[src/rtl/alu_seq_ctrl.sv]
// ============================================================================
// Module      : alu_seq_ctrl
// Description : Sequential command front-end for an external combinational
//               16-bit ALU. It holds a 4-entry x 16-bit register file and
//               accepts load/operate commands over a valid/ready channel. It
//               drives registered operands, carry and opcode to the ALU, then
//               writes the result back and returns it, with its flags, over a
//               valid/ready response channel.
// Ports       : clk, rst_n             - clock, async active-low reset
//               cmd_valid/cmd_ready    - command handshake
//               cmd_load, cmd_op, cmd_cin, cmd_dst, cmd_src1, cmd_src2,
//               cmd_imm                - command fields
//               alu_a, alu_b, alu_c, alu_opc - registered ALU inputs
//               alu_w, alu_zer, alu_neg      - ALU result and flags
//               rsp_valid/rsp_ready    - response handshake
//               rsp_data, rsp_zer, rsp_neg   - response payload
// Revision    : 1.0 - initial release
// ============================================================================
`default_nettype none

module alu_seq_ctrl #(
  parameter int RF_DEPTH = 4
) (
  input  logic        clk,
  input  logic        rst_n,
  input  logic        cmd_valid,
  output logic        cmd_ready,
  input  logic        cmd_load,
  input  logic [2:0]  cmd_op,
  input  logic        cmd_cin,
  input  logic [1:0]  cmd_dst,
  input  logic [1:0]  cmd_src1,
  input  logic [1:0]  cmd_src2,
  input  logic [15:0] cmd_imm,
  output logic [15:0] alu_a,
  output logic [15:0] alu_b,
  output logic        alu_c,
  output logic [2:0]  alu_opc,
  input  logic [15:0] alu_w,
  input  logic        alu_zer,
  input  logic        alu_neg,
  output logic        rsp_valid,
  input  logic        rsp_ready,
  output logic [15:0] rsp_data,
  output logic        rsp_zer,
  output logic        rsp_neg
);

  typedef enum logic [1:0] {
    IDLE = 2'd0,
    EXEC = 2'd1,
    RESP = 2'd2
  } state_e;

  state_e      state_q, state_d;

  logic [15:0] rf_q [RF_DEPTH];
  logic [15:0] alu_a_q;
  logic [15:0] alu_b_q;
  logic        alu_c_q;
  logic [2:0]  alu_opc_q;
  logic [1:0]  dst_q;
  logic [15:0] rsp_data_q, rsp_data_d;
  logic        rsp_zer_q,  rsp_zer_d;
  logic        rsp_neg_q,  rsp_neg_d;

  logic        accept_op;
  logic        accept_ld;
  logic        wr_en;
  logic [1:0]  wr_addr;

  // --------------------------------------------------------------------------
  // Next-state and control decode
  // --------------------------------------------------------------------------
  always_comb begin
    state_d    = state_q;
    accept_op  = 1'b0;
    accept_ld  = 1'b0;
    wr_en      = 1'b0;
    wr_addr    = dst_q;
    rsp_data_d = rsp_data_q;
    rsp_zer_d  = rsp_zer_q;
    rsp_neg_d  = rsp_neg_q;

    case (state_q)
      IDLE: begin
        if (cmd_valid) begin
          if (cmd_load) begin
            // Loads bypass the ALU: write and respond directly from the immediate.
            accept_ld  = 1'b1;
            wr_en      = 1'b1;
            wr_addr    = cmd_dst;
            rsp_data_d = cmd_imm;
            rsp_zer_d  = (cmd_imm == 16'h0000);
            rsp_neg_d  = cmd_imm[15];
            state_d    = RESP;
          end else begin
            accept_op  = 1'b1;
            state_d    = EXEC;
          end
        end
      end
      EXEC: begin
        // ALU has had a full cycle to settle on the registered operands.
        wr_en      = 1'b1;
        wr_addr    = dst_q;
        rsp_data_d = alu_w;
        rsp_zer_d  = alu_zer;
        rsp_neg_d  = alu_neg;
        state_d    = RESP;
      end
      RESP: begin
        if (rsp_ready) begin
          state_d = IDLE;
        end
      end
      default: begin
        state_d = IDLE;
      end
    endcase
  end

  // --------------------------------------------------------------------------
  // State register
  // --------------------------------------------------------------------------
  always_ff @(posedge clk or negedge rst_n) begin
    if (!rst_n) begin
      state_q <= IDLE;
    end else begin
      state_q <= state_d;
    end
  end

  // --------------------------------------------------------------------------
  // ALU input registers: loaded only on an accepted operate command, so they
  // hold their values across loads and idle periods.
  // --------------------------------------------------------------------------
  always_ff @(posedge clk or negedge rst_n) begin
    if (!rst_n) begin
      alu_a_q   <= 16'h0000;
      alu_b_q   <= 16'h0000;
      alu_c_q   <= 1'b0;
      alu_opc_q <= 3'd0;
      dst_q     <= 2'd0;
    end else if (accept_op) begin
      // Operands are read before any write-back, so src==dst sees the old value.
      alu_a_q   <= rf_q[cmd_src1];
      alu_b_q   <= rf_q[cmd_src2];
      alu_c_q   <= cmd_cin;
      alu_opc_q <= cmd_op;
      dst_q     <= cmd_dst;
    end
  end

  // --------------------------------------------------------------------------
  // Register file and response payload
  // --------------------------------------------------------------------------
  always_ff @(posedge clk or negedge rst_n) begin
    if (!rst_n) begin
      for (int i = 0; i < RF_DEPTH; i++) begin
        rf_q[i] <= 16'h0000;
      end
      rsp_data_q <= 16'h0000;
      rsp_zer_q  <= 1'b0;
      rsp_neg_q  <= 1'b0;
    end else begin
      if (wr_en) begin
        rf_q[wr_addr] <= rsp_data_d;
      end
      rsp_data_q <= rsp_data_d;
      rsp_zer_q  <= rsp_zer_d;
      rsp_neg_q  <= rsp_neg_d;
    end
  end

  // --------------------------------------------------------------------------
  // Outputs: handshake signals depend on state only.
  // --------------------------------------------------------------------------
  assign cmd_ready = (state_q == IDLE);
  assign rsp_valid = (state_q == RESP);
  assign alu_a     = alu_a_q;
  assign alu_b     = alu_b_q;
  assign alu_c     = alu_c_q;
  assign alu_opc   = alu_opc_q;
  assign rsp_data  = rsp_data_q;
  assign rsp_zer   = rsp_zer_q;
  assign rsp_neg   = rsp_neg_q;

endmodule

`default_nettype wire

[config.mk]
export PLATFORM = ihp-sg13g2
export DESIGN_NAME = alu_seq_ctrl
export DESIGN_NICKNAME = d
export VERILOG_FILES = /design/src/rtl/alu_seq_ctrl.sv
export SDC_FILE = /design/constraint.sdc
export NUM_CORES = 1
export LEC_CHECK = 0
export BUFFER_PORTS_ARGS = -buffer_cell sg13g2_buf_1
export CAP_MARGIN = 10
export CORE_ASPECT_RATIO = 0.8
export CORE_MARGIN = 20
export CORE_UTILIZATION = 50
export DETAILED_ROUTE_END_ITERATION = 12
export PLACE_DENSITY = 0.73
export RECOVER_POWER = 50
export SLEW_MARGIN = 20
export SYNTH_ARGS = -nofsm -noshare
export SYNTH_HDL_FRONTEND = slang
export SYNTH_SLANG_ARGS = --single-unit
[constraint.sdc]
create_clock -name clk -period 1.2 [get_ports clk]
set_clock_uncertainty 0.05 [all_clocks]
set_input_delay 0.12 -clock clk [delete_from_list [all_inputs] [get_ports clk]]
set_output_delay 0.12 -clock clk [all_outputs]
set_load 0.005 [all_outputs]
==> results of run 1 <==
==> worst min-delay path by stage <==
stage | end | slack (ps) | depth (start not counted)
after floorplan | alu_a[0]$_DFFE_PN0P_ | 170 | 0
after global placement | rf_q[46]$_DFFE_PN0P_ | 240 | 2
after detailed placement | rf_q[14]$_DFFE_PN0P_ | 240 | 2
after CTS | rsp_data[7]$_DFF_PN0_ | 10 | 4
after global routing | rsp_data[12]$_DFF_PN0_ | 20 | 4
final | rsp_data[12]$_DFF_PN0_ | 30 | 4
==> flip-flops by register name, indices dropped and copies added (netlist names) <==
register  flops
rsp_zer       1
alu_a        16
rsp_neg       1
rf_q         64
dst_q         2
alu_opc       3
rsp_data     16
alu_b        16
state_q       2
alu_c         1
==> cell usage in the layout (no fill, tap or decap) <==
cell           netlist  final
mux4_1              32     32
nand3_1              2      2
a21oi_1              1      1
nor2b_1             17     17
nand2b_1             1      1
buf_2               19     30
a21o_1               1      1
o21ai_1             84     84
nand4_1              5      5
dfrbpq_1           122    120
nor2_2               1      1
and2_1               5      1
and2_2               0      4
inv_1               84     90
nor4_1               4      4
nand2_2              1      1
nand3b_1             3      3
dfrbpq_2             0      2
nand2_1              4      4
mux2_1              36     36
a22oi_1             81     81
buf_16               0     16
buf_1               23    170
nor2b_2              1      1
buf_8                7     46
buf_4                8     17
dlygate4sd3_1        0     24
==> report_power, final <==
part	internal [W]	switching (W)
combinational	0.00190	0.00161
sequential	0.00806	0.000860
clock	0.00396	0.00157
==> per-stage QoR <==
| stage | total power (W) | worst slack (ps) | cells | instance area, sq um | hold slack [ps] |
|---|---|---|---|---|---|
| after floorplan | 0.0107 | 120 | 542 | 11000 | 167 |
| after global placement | 0.0120 | -37.4 | 689 | 12100 | 239 |
| after detailed placement | 0.0122 | -60.9 | 689 | 12100 | 243 |
| after CTS | 0.0178 | 1.22 | 774 | 14100 | 12.5 |
| after global routing | 0.0187 | -59.8 | 794 | 14400 | 19.6 |
| final | 0.0180 | 11.7 | 794 | 14400 | 30.0 |
==> layout make-up <==
| type | instances | share of cell area |
|---|---|---|
| Multi-Input combinational cell | 279 | 0.276 |
| Clock inverter | 6 | 0.00227 |
| Timing Repair Buffer | 254 | 0.170 |
| Inverter | 84 | 0.0318 |
| Sequential cell | 122 | 0.415 |
| Clock buffer | 49 | 0.104 |
==> logic make-up after synthesis <==
| kind of cell | after synthesis | share of synthesized area |
|---|---|---|
| AO/OA/AOI/OAI | 167 | 0.151 |
| buffers and inverters | 141 | 0.0978 |
| flip-flops | 122 | 0.543 |
| multiplexers | 68 | 0.170 |
| AND/OR/NAND/NOR | 44 | 0.0387 |
==> routing by layer <==
layer | up-vias | routed length [um]
Metal1 | 2573 | -
Metal2 | 2521 | 12400
Metal3 | 246 | 12100
Metal4 | 11 | 1170
Metal5 | - | 55
==> repair_timing <==
action | 4_1_cts | 5_1_grt
gates resized for setup | 0 | 40
endpoints found under the hold margin | 24 | 0
hold buffers | 24 | 0
endpoints found under the setup margin | 22 | 88
setup buffers | 6 | 23
pin swaps | 6 | 27
==> critical path: stages, from the launching register on <==
cell,delay (ps)
dfrbpq_2,190
nor2_2,140
nand4_1,210
buf_1,120
and2_2,100
buf_1,110
a22oi_1,120
==> impl_metrics.json, run 1 <==
{
  "min_period_over_period": 0.990,
  "slew_violations": 0,
  "via_count": 5351,
  "initial_core_util": 0.518,
  "core_sq_um": 21300,
  "place.gp.congestion": 0.581,
  "insertion_delay_ps": 370,
  "grtUsagemetal3": 0.162,
  "syn2layout_area_growth_pct": 30.7,
  "synth_common_cells": "122 x dfrbpq_1, 84 x inv_1, 84 x o21ai_1",
  "clk_pin_slew_worst_paths_ps": 30,
  "root_buffer": "buf_8",
  "synth_warnings": 1,
  "power_per_cell_area_nw_per_um2": 1250,
  "antenna_found_initial": 0,
  "yosysMostFrequentCell": "dfrbpq_1",
  "start_kind": "flip-flop",
  "max_slew_margin": 0.871,
  "routed_wirelength_um": 25800,
  "timing.max_cap.violations": 0,
  "die_area_sq_um": 35600,
  "h-tree-depth": 5,
  "fin_crit_ps": 1190,
  "die_y_um": 173,
  "n_fill_cell": 916,
  "drive_above_1_share": 0.149,
  "layout.nets": 839,
  "reg2reg_to": "rf_q[52]$_DFFE_PN0P_",
  "syn_area_per_cell_sq_um": 20.3,
  "place_hpwl_um": 18400,
  "failed_checks": "fanout limit",
  "grtUsagemetal2": 0.228,
  "clkSinkCount": 122,
  "grt_util_metal4": 0,
  "setup_viol": 0,
  "numCtsBuffers": 49,
  "cp_data_required_time_ps": 1370,
  "critPathLaunch": "state_q[1]$_DFFE_PN0P_",
  "io_buffers": 104,
  "drc": 0,
  "ys_ff_latch": 122,
  "status": "finished with violations",
  "syn_inst": 542,
  "overflow": 0,
  "path_class": "flip-flop to flip-flop",
  "rsz0062_at_grt": "yes",
  "synth_area_leaders": "dfrbpq_1 54%, mux4_1 11%, a22oi_1 8.0%",
  "drt-initial-drc-count": 325,
  "netlist_area_sq_um": 11000,
  "min_from": "alu_w[12]",
  "ys.flop_type": "dfrbpq_1",
  "endpoint": "rf_q[52]$_DFFE_PN0P_",
  "clock_path_buffers": 3,
  "yosysUniqueCellTypes": 23,
  "critPathMaxFanout": 7,
  "drt_first_pass_iters": 5,
  "hold_class": "input port to flip-flop",
  "grt_pass1_wl_um": 38200,
  "ant_nets": 0,
  "nWellTaps": 0,
  "grt_pass1_vias": 5350,
  "cp.arrival_ps": 1360,
  "viasPerCell": 6.74,
  "worst_pin_slew_ps": 324,
  "ir_drop_mv": 26.4,
  "rows": 34,
  "yosysTopAreaCellShare": 0.543,
  "grt_util_all_layers": 0.0955,
  "r2r_start": "state_q[1]$_DFFE_PN0P_",
  "die_w_um": 206,
  "fin_util": 0.676,
  "yosysSeqAreaShare": 0.543,
  "hold_violations": 0,
  "r2r_setup_slack_ps": 10,
  "synth_nets": 591,
  "drv_fanout": 1,
  "cts_tree": "built",
  "yosys.area.top_type": "dfrbpq_1",
  "regArea_sq_um": 5980,
  "tns_ps": 0,
  "critPathCaptureType": "flip-flop",
  "grt_max_degree": 17,
  "grt_most_used_layer": "Metal2",
  "worstRegToRegCells": 6,
  "fmax_ghz": 0.842,
  "multi_input_comb_area_sq_um": 3970,
  "io_pins": 105,
  "insertedDiodeCount": 0,
  "p_leak_nw": 570,
  "wl_per_cell_um": 32.5
}
Power figures use the tool's default switching activity.
==> run 2: changes to the inputs <==
--- a/config.mk
+++ b/config.mk
@@ -11,7 +11,7 @@
 export CORE_MARGIN = 20
 export CORE_UTILIZATION = 50
 export DETAILED_ROUTE_END_ITERATION = 12
-export PLACE_DENSITY = 0.73
+export PLACE_DENSITY = 0.77
 export RECOVER_POWER = 50
 export SLEW_MARGIN = 20
 export SYNTH_ARGS = -nofsm -noshare
==> impl_metrics.json, run 2 (same netlist as run 1, synthesis figures left out) <==
{
  "critPathLaunch": "state_q[0]$_DFFE_PN0P_",
  "viasPerCell": 7.04,
  "metal3_length_um": 12600,
  "final_common_cell": "buf_1",
  "die_w_um": 206,
  "insertedDiodeCount": 0,
  "design_area_sq_um": 14400,
  "largest-register": "rf_q",
  "fmax_ghz": 0.791,
  "grt_pass1_wl_um": 39300,
  "regArea_sq_um": 5980,
  "routed_wirelength_um": 28600,
  "critPathMostFrequentCell": "buf_2",
  "slew_violations": 0,
  "ir_drop_mv": 15.6,
  "drt_first_pass_iters": 4,
  "cp_cell_sequence": "nor2b_2 -> buf_1 -> nand3_1 -> buf_2 -> buf_2 -> o21ai_1 -> a22oi_1",
  "r2r_setup_slack_ps": -60,
  "critPathSlowestCell": "dfrbpq_2",
  "dpl_cell_area_sq_um": 12100,
  "power.total_w": 0.0183,
  "clock_path_buffers": 3,
  "io_pins": 105,
  "wl_metal4_um": 2270,
  "wl_per_cell_um": 35.9,
  "r2r_start": "state_q[0]$_DFFE_PN0P_",
  "layoutNonFillerInstCount": 796,
  "overflow": 0,
  "power_per_cell_area_nw_per_um2": 1270,
  "clkSinkCount": 122,
  "failed_checks": "fanout limit, setup timing",
  "crit_path_max_incr_delay_ps": 190,
  "clk_pin_slew_worst_paths_ps": 30,
  "nWellTaps": 0,
  "drt-initial-drc-count": 454,
  "core_sq_um": 21300,
  "cp_data_required_time_ps": 1370,
  "fin_crit_ps": 1260,
  "reg2reg_to": "rf_q[14]$_DFFE_PN0P_",
  "p_leak_nw": 583,
  "path_class": "flip-flop to flip-flop",
  "n_fill_cell": 868,
  "final_cell_mix": "173 x buf_1, 120 x dfrbpq_1, 90 x inv_1",
  "root_buffer": "buf_8",
  "max_slew_margin": 0.899,
  "critPathMaxFanout": 7,
  "start_kind": "flip-flop",
  "min_period_over_period": 1.05,
  "fin_util": 0.674,
  "hold_path_depth": 3,
  "die_area_sq_um": 35600,
  "drv_fanout": 1,
  "syn2layout_area_growth_pct": 30.3,
  "rsz0062_at_grt": "yes",
  "pwr-share-comb": 0.198,
  "status": "finished with violations",
  "crit_cells": 7,
  "numCtsBuffers": 49,
  "grt_pass1_vias": 5295,
  "critPathTopFamily": "buffers and inverters",
  "initial_core_util": 0.518,
  "critPathCaptureType": "flip-flop",
  "io_buffers": 104,
  "rows": 34,
  "wl_metal2_um": 13600,
  "hold_class": "input port to flip-flop",
  "antenna_found_initial": 0,
  "intPower_w": 0.0139,
  "p_clk_frac": 0.306,
  "drive_above_1_share": 0.143,
  "p_sw_frac": 0.238,
  "ant_nets": 0,
  "place_inst": 689,
  "die_y_um": 173,
  "setup_viol": 14,
  "cts_tree": "built",
  "largest_reg_flops": 64,
  "p_sw_w": 0.00435,
  "cp_num_buf_inv": 3,
  "endpoint": "rf_q[14]$_DFFE_PN0P_",
  "multi_input_comb_area_sq_um": 3970,
  "grt_util_all_layers": 0.0984,
  "worstRegToRegCells": 7,
  "hold_violations": 0,
  "h-tree-depth": 5,
  "place.gp.congestion": 0.577,
  "p_seq_frac": 0.496,
  "via_count": 5600,
  "insertion_delay_ps": 370,
  "layout.nets": 841,
  "cp.arrival_ps": 1440,
  "place_hpwl_um": 18800,
  "worst_pin_slew_ps": 254,
  "drc": 0,
  "grt_max_degree": 17,
  "timing.max_cap.violations": 0,
  "setup_ws_ps": -64.3
}
-- run 2: cell count changes in the layout (fill, tap and decap cells not counted), sizes merged --
cell	delta
buf	-1
dlygate4sd3	+3
-- run 2: cell type report --
cell class | instances | share of cell area
Multi-Input combinational cell | 279 | 0.277
Clock inverter | 6 | 0.00228
Inverter | 84 | 0.0319
Timing Repair Buffer | 256 | 0.168
Clock buffer | 49 | 0.105
Sequential cell | 122 | 0.417
-- run 2: per-stage QoR --
stage | hold WS [ps] | setup WS (ps) | setup TNS, ps
floorplan | 167 | 120 | 0
global placement | 248 | 82.7 | 0
detailed placement | 248 | 13.4 | 0
CTS | 4.52 | 3.32 | 0
global route | 5.22 | -106 | -1790
finish | 7.09 | -64.3 | -305
-- run 2: worst min-delay path, stage by stage --
cell     delay (ps)
buf_1           130
inv_1            60
o21ai_1          70
-- run 2: per-layer routing --
layer,track usage,share of wire,up-vias
Metal1,-,-,2572
Metal2,0.240,0.48,2650
Metal3,0.161,0.44,367
Metal4,0.00272,0.079,11
Metal5,0,0.0034,-
-- run 2: power groups by stage --
| stage | Sequential, W | Combinational, W | Clock, W |
|---|---|---|---|
| finish | 0.00906 | 0.00362 | 0.00559 |
| global route | 0.00920 | 0.00395 | 0.00580 |
| CTS | 0.00902 | 0.00345 | 0.00555 |
| detailed placement | 0.00899 | 0.00330 | 0 |
| global placement | 0.00892 | 0.00317 | 0 |
| floorplan | 0.00866 | 0.00204 | 0 |
-- run 2: how the worst min path moves through the flow --
stage / startpoint / endpoint
6_report: cmd_imm[2] / rsp_data[2]$_DFF_PN0_
5_1_grt: cmd_imm[2] / rsp_data[2]$_DFF_PN0_
2_1_floorplan: rst_n / alu_a[0]$_DFFE_PN0P_
4_1_cts: alu_w[8] / rf_q[8]$_DFFE_PN0P_
3_5_place_dp: rf_q[46]$_DFFE_PN0P_ / rf_q[46]$_DFFE_PN0P_
3_3_place_gp: rf_q[46]$_DFFE_PN0P_ / rf_q[46]$_DFFE_PN0P_
-- run 2: what timing repair did --
action                     4_1_cts  5_1_grt
resized for setup                6       31
hold endpoints to repair        22        3
pin swaps                        5       18
setup endpoints to repair        4       90
hold buffers                    24        3
setup buffers                    5       20
